### config.mk
export PLATFORM = ihp-sg13g2
export DESIGN_NAME = shift_sequencer
export DESIGN_NICKNAME = d
export VERILOG_FILES = /design/src/rtl/shift_sequencer.sv
export SDC_FILE = /design/constraint.sdc
export NUM_CORES = 1
export LEC_CHECK = 0
export ABC_AREA = 1
export BUFFER_PORTS_ARGS = -buffer_cell sg13g2_buf_2
export CAP_MARGIN = 20
export CORE_MARGIN = 20
export CORE_UTILIZATION = 56
export DETAILED_ROUTE_END_ITERATION = 12
export GPL_TIMING_DRIVEN = 0
export PLACE_DENSITY_LB_ADDON = 0.1
export SYNTH_ARGS = -nofsm -noshare
export SYNTH_HDL_FRONTEND = slang
export SYNTH_SLANG_ARGS = --single-unit
### constraint.sdc
create_clock -name clk -period 1.2 [get_ports clk]
set_input_delay 0.24 -clock clk [delete_from_list [all_inputs] [get_ports clk]]
set_output_delay 0.24 -clock clk [all_outputs]
set_load 0.03 [all_outputs]
### src/rtl/shift_sequencer.sv
// Multi-cycle shift unit: sll/srl/sra/ror, one bit per clock.
// Start/busy/done handshake; result register holds until the next DONE.
module shift_sequencer #(
    parameter int WIDTH = 16,
    parameter int SHW   = 4
) (
    input  logic             clk,
    input  logic             rst,
    input  logic             start,
    input  logic [1:0]       op,
    input  logic [SHW-1:0]   shamt,
    input  logic [WIDTH-1:0] data_in,
    output logic             busy,
    output logic             done,
    output logic [WIDTH-1:0] data_out
);

    typedef enum logic [1:0] {
        IDLE  = 2'd0,
        SHIFT = 2'd1,
        DONE  = 2'd2
    } state_t;

    localparam logic [1:0] OP_SLL = 2'b00;
    localparam logic [1:0] OP_SRL = 2'b01;
    localparam logic [1:0] OP_SRA = 2'b10;
    localparam logic [1:0] OP_ROR = 2'b11;

    state_t           state, state_n;
    logic [WIDTH-1:0] acc, acc_n;
    logic [SHW-1:0]   cnt, cnt_n;
    logic [1:0]       op_q, op_n;
    logic [WIDTH-1:0] dout_n;
    logic [WIDTH-1:0] shifted;

    always_comb begin
        shifted = acc;
        unique case (op_q)
            OP_SLL: shifted = {acc[WIDTH-2:0], 1'b0};
            OP_SRL: shifted = {1'b0, acc[WIDTH-1:1]};
            OP_SRA: shifted = {acc[WIDTH-1], acc[WIDTH-1:1]};
            OP_ROR: shifted = {acc[0], acc[WIDTH-1:1]};
            default: shifted = acc;
        endcase
    end

    always_comb begin
        state_n = state;
        acc_n   = acc;
        cnt_n   = cnt;
        op_n    = op_q;
        dout_n  = data_out;
        unique case (state)
            IDLE: begin
                if (start) begin
                    op_n  = op;
                    acc_n = data_in;
                    cnt_n = shamt;
                    if (shamt == '0) begin
                        dout_n  = data_in;
                        state_n = DONE;
                    end else begin
                        state_n = SHIFT;
                    end
                end
            end
            SHIFT: begin
                acc_n = shifted;
                cnt_n = cnt - 1'b1;
                // last step: publish the shifted value, never intermediates
                if (cnt == SHW'(1)) begin
                    dout_n  = shifted;
                    state_n = DONE;
                end
            end
            DONE: state_n = IDLE;
            default: state_n = IDLE;
        endcase
    end

    always_ff @(posedge clk or negedge rst) begin
        if (!rst) begin
            state    <= IDLE;
            acc      <= '0;
            cnt      <= '0;
            op_q     <= OP_SLL;
            data_out <= '0;
        end else begin
            state    <= state_n;
            acc      <= acc_n;
            cnt      <= cnt_n;
            op_q     <= op_n;
            data_out <= dout_n;
        end
    end

    assign busy = (state != IDLE);
    assign done = (state == DONE);

endmodule

Yosys cells after proc, flatten, opt, wreduce, memory -nomap -nowiden

Cells that the tools add are included.

Register bits after elaboration: 40
Input port bits: 25

Add/subtract/negate cells: 1
Equal/unequal tests: 9
Mux-type cells: 13
Reductions and logical operators: 9

Operator list:

| kind                | number |
|---|---|
| $mux 16             | 4 |
| $pmux 16 s2         | 2 |
| $pmux 16 s4         | 1 |
| $pmux 4 s2          | 1 |
| $eq 2x2->1 const B  | 3 |
| $mux 2              | 3 |
| $ne 2x2->1 const B  | 3 |
| $reduce_and 2->1    | 3 |
| $eq 2x1->1 const B  | 2 |
| $eq 4x1->1 const B  | 1 |
| $logic_not 2->1     | 2 |
| $logic_not 4->1     | 1 |
| $mux 4              | 1 |
| $pmux 2 s2          | 1 |
| $reduce_and 4->1    | 1 |
| $reduce_bool 2->1   | 2 |
| $sub 4x1->4 const B | 1 |

Depth between registers and ports, before layout

Gate-level depths: netlist of run 1.

Depth after elaboration: 4
Depth in mapped cells: 9
Mapped depth without buffers: 8

Least setup slack after synthesis of run 1

Ideal clock, no wire load.

Path type: input-to-reg
Start point: input shamt[2]
End point: register data_out[0]
Library setup time: 0.117 ns
Arrival time: 0.760 ns
Data required time: 1.083 ns
Path slack: 0.323 ns
Stages on the path: 7
Path buffers: 1
Cells stage by stage: nor2_1 nand2_1 nand2_1 nor2b_2 buf_8 nand2_1 nand2_1

Longest elaborated chain between the ends: 3

Ends and longest elaborated chain:

| what                       | line | text |
|---|---|---|
| start: declaration         | 11   | `input logic [SHW-1:0] shamt,` |
| $logic_not 4->1            | 59   | `if (shamt == '0) begin` |
| $ne 2x2->1 (no line)       | n/a  |  |
| $reduce_and 4->1 (no line) | n/a  |  |
| end signal: assignment     | 93   | `data_out <= dout_n;` |
| end: declaration           | 15   | `output logic [WIDTH-1:0] data_out` |

Every way passes these cells.
A chain may end at the register's enable or synchronous reset.

Worst setup path in the final report of run 1

Start point: register state[1]
End point: register data_out[6]

Longest elaborated chain between the ends: 3
Elaborated cells between the ends (all ways): 8
Those cells by class: eq/ne: 4; mux: 1; reduce/logical: 3

Ends and longest elaborated chain:

| what                                                             | line | text |
|---|---|---|
| start: declaration                                               | 29   | `state_t state, state_n;` |
| start signal: assignment                                         | 89   | `state <= state_n;` |
| $eq 2x1->1 / $logic_not 2->1 (equally long branches)             | 53   | `unique case (state)` |
| $ne 2x2->1 (no line) / $reduce_bool 2->1 (equally long branches) | n/a  |  |
| $reduce_and 4->1 (no line)                                       | n/a  |  |

Several ways; a longest one is shown, not always the timed one.

==> flow_metrics.tcl, run 1 <==
set metrics [dict create \
    yosys-top-cells-area "dfrbpq_1, nand2_1, nand3_1" \
    synth_seq_cells 40 \
    final_antenna_net_count 0 \
    syn_to_final_growth_pct 18.0 \
    p_leak_uw 0.146 \
    relSlewSlack_pct 89.7 \
    core_area_um2 6630 \
    num_io_pins 43 \
    hpwlAfterDp_mm 6.23 \
    yosysTopAreaCell "dfrbpq_1" \
    clk_latency_ps 230 \
    avgSynthCellArea_um2 13.3 \
    wl_per_cell_um 21.8 \
    cts_made_buffers 9 \
    grt_util_all_layers_pct 7.69 \
    finalCritPeriodShare_pct 93.6 \
    worstHoldPathType "primary input to flip-flop" \
    ys_warn_count 1 \
    antenna_found_initial 0 \
    layout_commonest_cell "nand2_1" \
    syn_inst 296 \
    final_cell_mix "nand2_1, buf_2, dfrbpq_1, inv_1, buf_1" \
    nets 395 \
    htree_levels 3 \
    drt_iter0_markers 75 \
    cts_root_buf "buf_4" \
    start_util_pct 59.5 \
    hold_viol 0 \
    r2r_slack_ps 80 \
    grt_pass1_vias 2116 \
    cap_violations 0 \
    taps 0 \
    layout.cells.non_filler 368 \
    cts_sinks 40 \
    drv_fanout 0 \
    fp-row-count 21 \
    fin_crit_ps 1120 \
    max_clock_freq_mhz 891 \
    start_kind "flip-flop" \
    clock_path_buffers 2 \
    cts_tree "done" \
    crit_fanout 8 \
    design.die.area_um2 15400 \
    die_w_um 124 \
    endpoint_kind "flip-flop" \
    place_inst 355 \
    postSynthNetCount 321 \
    gp_congestion 0.493 \
    peakVddDrop_uv 22200 \
    whs_ps 177 \
    fin_worst_skew_ps 4.09 \
    grt.overflow.total 0 \
    status "complete, no violations" \
    post-route-util_pct 70.2 \
    synth_top_area_share_pct 49.7 \
    drv_slew 0 \
    pwr_density_cell_nw_per_um2 1370 \
    tightest_slew_ps 257 \
    path_class "flip-flop to flip-flop" \
    dieHeight_um 124 \
    arrival_ps 1230 \
    grt_pass1_wl_mm 13.1 \
    num_antenna_cells 0 \
    vias_per_cell 5.48 \
    drive_above_1_share_pct 21.7 \
    setup_viol 0 \
    num_vias 2016 \
    synth_cell_types 18 \
    drt_first_pass_iters 4 \
    worst-endpoint-required_ps 1310 \
    netlist_area_um2 3940 \
    drc 0 \
    io_buffers 42 \
    grt_start_max_net_pins 9 \
    cts.reportedPaths.clkPinSlew_ps 40 \
    ys_seq_area_share_pct 49.7 \
    wl_mm 8.02 \
    p_total_uw 6370 \
]
[registers in the layout, summed over array words and instances, names as in the netlist]
name      count
acc          16
cnt           4
state         2
data_out     16
op_q          2
[synth_stat cells, drive strengths merged]
cell type	n
buf	12
xnor2	1
nand3	18
dfrbpq	40
nor2b	1
nor2	12
a21oi	3
o21ai	11
nand2b	5
nand2	168
inv	24
mux2	1
[cell type report]
class | count | area, um2
inverter | 24 | 140
fill | 345 | 1980
sequential | 40 | 1960
clock buffer | 9 | 131
buffer | 12 | 145
multi-input combinational | 220 | 1720
timing repair buffer | 63 | 557
[worst max-delay path, cell delays in order, from the launching register on]
cell and delay (ps):
dfrbpq_1 180, inv_2 60, nand2_2 80, inv_2 50
buf_4 100, buf_4 110, buf_8 80, buf_4 100
nand3_1 100, nand2_1 60, nand2_1 60, nand2_1 40
[metal layers]
| layer | vias to the layer above | global-route usage [%] | routed length [um] |
|---|---|---|---|
| Metal5 | - | 0 | 0 |
| Metal4 | 0 | 0.456 | 293 |
| Metal3 | 50 | 11.9 | 3590 |
| Metal2 | 885 | 19.5 | 4130 |
| Metal1 | 1081 | - | - |
[per-stage QoR]
| stage | TNS, ps | area, um2 | setup WS, ps |
|---|---|---|---|
| 4_1_cts | 0 | 4600 | 8.31 |
| 2_1_floorplan | 0 | 3940 | 323 |
| 5_1_grt | -4.65 | 4650 | -4.65 |
| 6_report | 0 | 4650 | 77.1 |
| 3_3_place_gp | 0 | 4320 | 112 |
| 3_5_place_dp | -2140 | 4450 | -180 |
[report_power, final]
| group | switching, uW | internal (uW) |
|---|---|---|
| clock | 287 | 274 |
| combinational | 1750 | 1080 |
| sequential | 234 | 2740 |
| total | 2270 | 4100 |
[cell families after synthesis]
| family | Yosys count | synth area share, % |
|---|---|---|
| multiplexers | 1 | 0.460 |
| AO/OA/AOI/OAI | 14 | 3.22 |
| buffers and inverters | 36 | 6.95 |
| flip-flops | 40 | 49.7 |
| XOR/XNOR | 1 | 0.368 |
| AND/OR/NAND/NOR | 204 | 39.3 |
[timing repair]
item / in CTS / in global routing
hold buffers: 0 / 0
resized for setup: 4 / 12
setup endpoints to repair: 16 / 30
setup buffers: 2 / 2
pin swaps: 0 / 2
[path summary, 6_finish.rpt]
check                             from           end  cells after the start
max                           state[1]   data_out[6]                     11
min                              op[1]       op_q[1]                      3
max reg2reg                   state[1]   data_out[6]                     11
min reg2reg                data_out[7]   data_out[7]                      2
max in group asynchronous          rst      state[0]                      3
min in group asynchronous          rst  data_out[15]                      2
Note: power is estimated with default switching activity, not from simulation.
==> inputs of run 2 (changes only) <==
RECOVER_POWER = 25   (was unset)
==> flow_metrics.tcl, run 2 (synthesis results as in run 1) <==
set metrics [dict create \
    reg2reg_from "state[1]" \
    start_util_pct 59.5 \
    cts_sinks 40 \
    p_sw_uw 2280 \
    dieHeight_um 124 \
    internal_power_uw 4100 \
    clk_latency_ps 230 \
    finalWorstSetupSlack_ps 72.1 \
    status "complete, no violations" \
    tightest_slew_ps 261 \
    cts_made_buffers 9 \
    path_class "flip-flop to flip-flop" \
    gp_congestion 0.493 \
    cts_tree "done" \
    max_clock_freq_mhz 887 \
    endpoint_kind "flip-flop" \
    grt_start_max_net_pins 9 \
    relSlewSlack_pct 89.6 \
    largestRegisters "acc: 16 flops, data_out: 16 flops, cnt: 4 flops" \
    place_inst 355 \
    seqPwrFrac_pct 46.7 \
    die_w_um 124 \
    grt_pass1_wl_mm 13.1 \
    start_kind "flip-flop" \
    setup.worst_path.end "data_out[6]" \
    antenna_found_initial 0 \
    finalCritPeriodShare_pct 94.0 \
    hpwlAfterDp_mm 6.23 \
    setup_viol 0 \
    wl_per_cell_um 21.9 \
    worstHoldPathType "primary input to flip-flop" \
    num-fill-cells 346 \
    clock_path_buffers 2 \
    num_vias 2017 \
    grt_util_all_layers_pct 7.69 \
    core_area_um2 6630 \
    clkPwrFrac_pct 8.8 \
    reg2reg_to "data_out[6]" \
    layout.cells.non_filler 368 \
    fp-row-count 21 \
    cap_violations 0 \
    hold_viol 0 \
    multi_input_area_um2 1720 \
    drt_iter0_markers 80 \
    grt_pass1_vias 2116 \
    r2r_slack_ps 70 \
    arrival_ps 1240 \
    crit_fanout 8 \
    drv_fanout 0 \
    p_leak_uw 0.146 \
    taps 0 \
    whs_ps 176 \
    drive_above_1_share_pct 21.5 \
    num_io_pins 43 \
    io_buffers 42 \
    num_antenna_cells 0 \
    drc 0 \
    drv_slew 0 \
    syn_to_final_growth_pct 17.9 \
    fin_worst_skew_ps 4.10 \
    crit_start "state[1]" \
    final_antenna_net_count 0 \
    final_cell_mix "nand2_1, buf_2, dfrbpq_1, buf_1, inv_1" \
    nets 395 \
    drt_first_pass_iters 4 \
    switching_share_pct 35.7 \
    fin_crit_ps 1130 \
    pwr-share-comb_pct 44.5 \
    dp_slack_ps -180 \
    design.die.area_um2 15400 \
    p_total_uw 6380 \
    regArea_um2 1960 \
    worstRegToRegCells 11 \
    htree_levels 3 \
    grt.overflow.total 0 \
    pwr_density_cell_nw_per_um2 1370 \
    wl_mm 8.04 \
    cts_hold_buf 0 \
    worst-endpoint-required_ps 1310 \
    cts_root_buf "buf_4" \
    peakVddDrop_uv 22200 \
    layout_commonest_cell "nand2_1" \
    vias_per_cell 5.48 \
    cts.reportedPaths.clkPinSlew_ps 40 \
]
run 2: metal layers:
layer	wire (um)	vias to the layer above	part of all wire [%]	track usage, %
Metal1	-	1081	-	-
Metal5	0	-	0	0
Metal3	3590	45	45	11.9
Metal4	253	0	3.1	0.456
Metal2	4190	891	52	19.5
run 2: power by group through the flow:
stage	combinational (uW)	sequential, uW	clock, uW
final	2840	2980	563
after CTS	2770	2970	571
after detailed placement	2700	2980	0
after global placement	2520	2970	0
after global routing	3190	3010	628
after floorplan	1660	3160	0
run 2: worst min path at each step:
stage | slack, ps | cells past startpoint | endpoint | start
finish | 180 | 3 | op_q[1] | op[1]
global route | 170 | 3 | op_q[1] | op[1]
CTS | 170 | 3 | op_q[1] | op[1]
detailed placement | 280 | 2 | acc[9] | acc[9]
global placement | 280 | 2 | data_out[6] | data_out[6]
floorplan | 270 | 2 | acc[10] | acc[10]
run 2: worst max-delay path, stage by stage, from the launching register on:
cell	delay [ps]
dfrbpq_1	180
inv_2	60
nand2_2	80
inv_2	50
buf_4	100
buf_4	120
buf_8	80
buf_4	100
nand3_1	100
nand2_1	60
nand2_1	60
nand2_1	40
run 2: repair_timing:
item                                    4_1_cts  5_1_grt
setup buffers                                 2        2
pin swaps                                     0        2
resized for setup                             4       12
endpoints found under the setup margin       16       30
run 2: layout make-up:
| cell class | count | area share, % |
|---|---|---|
| Inverter | 24 | 3.00 |
| Sequential cell | 40 | 42.2 |
| Buffer | 12 | 3.12 |
| Multi-Input combinational cell | 220 | 36.9 |
| Clock buffer | 9 | 2.81 |
| Timing Repair Buffer | 63 | 11.9 |
run 2: stage by stage:
step,utilization [%],cell area (um2),setup TNS [ps]
finish,70.1,4650,0
global route,70.1,4650,-4.65
CTS,69.4,4600,0
detailed placement,67.1,4450,-2140
global placement,65.2,4320,0
floorplan,-,3940,0
==> inputs of run 3 (changes only) <==
clock period = 1.27 ns   (was 1.2 ns; I/O delays follow)
==> flow_metrics.tcl, run 3 (synthesis results as in run 1) <==
set metrics [dict create \
    place_area_um2 4450 \
    worstHoldPathType "primary input to flip-flop" \
    arrival_ps 1280 \
    num_io_pins 43 \
    dieHeight_um 124 \
    fp-row-count 21 \
    status "complete, no violations" \
    drv_fanout 0 \
    num_vias 1988 \
    pwr_density_cell_nw_per_um2 1290 \
    clk_latency_ps 220 \
    syn_to_final_growth_pct 17.1 \
    fin_worst_skew_ps 5.64 \
    gp_congestion 0.493 \
    drt_first_pass_iters 4 \
    post-route-util_pct 69.6 \
    tightest_slew_ps 251 \
    cts_made_buffers 9 \
    drive_above_1_share_pct 19.4 \
    fin_crit_ps 1180 \
    design.die.area_um2 15400 \
    start_kind "flip-flop" \
    grt_pass1_wl_mm 13.0 \
    nets 393 \
    layout_commonest_cell "nand2_1" \
    htree_levels 3 \
    io_buffers 42 \
    grt.overflow.total 0 \
    endpoint_kind "flip-flop" \
    relSlewSlack_pct 90.0 \
    drt_iter0_markers 100 \
    clock_path_buffers 2 \
    finalCritPeriodShare_pct 92.8 \
    peakVddDrop_uv 13600 \
    setup_viol 0 \
    die_w_um 124 \
    antenna_found_initial 0 \
    cap_violations 0 \
    path_class "flip-flop to flip-flop" \
    fin_area_um2 4620 \
    drc 0 \
    core_area_um2 6630 \
    start_util_pct 59.5 \
    max_clock_freq_mhz 849 \
    grt_start_max_net_pins 9 \
    cts_sinks 40 \
    vias_per_cell 5.43 \
    final_antenna_net_count 0 \
    grt_pass1_vias 2116 \
    grt_util_all_layers_pct 7.66 \
    crit_fanout 8 \
    wl_mm 7.98 \
    num-fill-cells 355 \
    cts_tree "done" \
    num_antenna_cells 0 \
    largestRegisters "acc: 16 flops, data_out: 16 flops, cnt: 4 flops" \
    worst-endpoint-required_ps 1370 \
    hpwlAfterDp_mm 6.23 \
    final_cell_mix "nand2_1, buf_2, dfrbpq_1, inv_1, buf_1" \
    hold_viol 0 \
    taps 0 \
    cts.reportedPaths.clkPinSlew_ps 40 \
    p_leak_uw 0.146 \
    wl_per_cell_um 21.8 \
    cts_root_buf "buf_4" \
    drv_slew 0 \
]
run 3: cell type report:
class | instances | area, um2 | area share (%)
buffer | 12 | 145 | 3.14
multi-input combinational | 220 | 1710 | 37.0
timing repair buffer | 61 | 535 | 11.6
clock buffer | 9 | 131 | 2.83
inverter | 24 | 136 | 2.95
sequential | 40 | 1960 | 42.5
run 3: repair_timing:
action	CTS	global route
endpoints found under the hold margin	0	0
pin swaps	0	1
resized for setup	2	6
endpoints found under the setup margin	11	15
hold buffers	0	0
setup buffers	1	1
run 3: worst paths after layout:
path / from / end / slack [ps] / depth (start not counted)
worst max-delay path: state[1] / data_out[8] / 90 / 11
worst min-delay path: op[1] / op_q[1] / 200 / 3
worst max register to register: state[1] / data_out[8] / 90 / 11
worst min register to register: data_out[7] / data_out[7] / 290 / 2
max in group asynchronous: rst / acc[1] / 540 / 3
min in group asynchronous: rst / data_out[15] / 390 / 2
run 3: worst max-delay path: stages, from the launching register on:
cell and delay (ps):
dfrbpq_1 180, inv_2 60, nand2_2 80, inv_1 70
buf_4 110, buf_4 120, buf_8 80, buf_4 100
nand3_1 90, nand2_1 70, nand2_1 70, nand2_1 40
run 3: power by group:
part | internal [uW] | total [uW] | switching [uW]
clock | 260 | 532 | 272
combinational | 989 | 2620 | 1630
sequential | 2590 | 2800 | 215
total | 3840 | 5960 | 2120
run 3: through the flow:
| step | hold WS (ps) | cells | setup TNS, ps | power, uW | worst slack (ps) |
|---|---|---|---|---|---|
| 2_1_floorplan | 271 | 296 | 0 | 4550 | 379 |
| 3_3_place_gp | 281 | 338 | 0 | 5180 | 168 |
| 3_5_place_dp | 283 | 355 | -1060 | 5370 | -110 |
| 4_1_cts | 183 | 365 | 0 | 5940 | 9.86 |
| 5_1_grt | 185 | 366 | -5.13 | 6410 | -5.13 |
| 6_report | 195 | 366 | 0 | 5960 | 91.5 |
run 3: routing by layer:
metal	wire [um]	share of wire [%]	track usage (%)	vias to the layer above
Metal4	355	4.5	0.456	5
Metal2	4000	50	19.4	850
Metal1	-	-	-	1072
Metal3	3560	45	11.8	61
Metal5	53	0.66	0	-
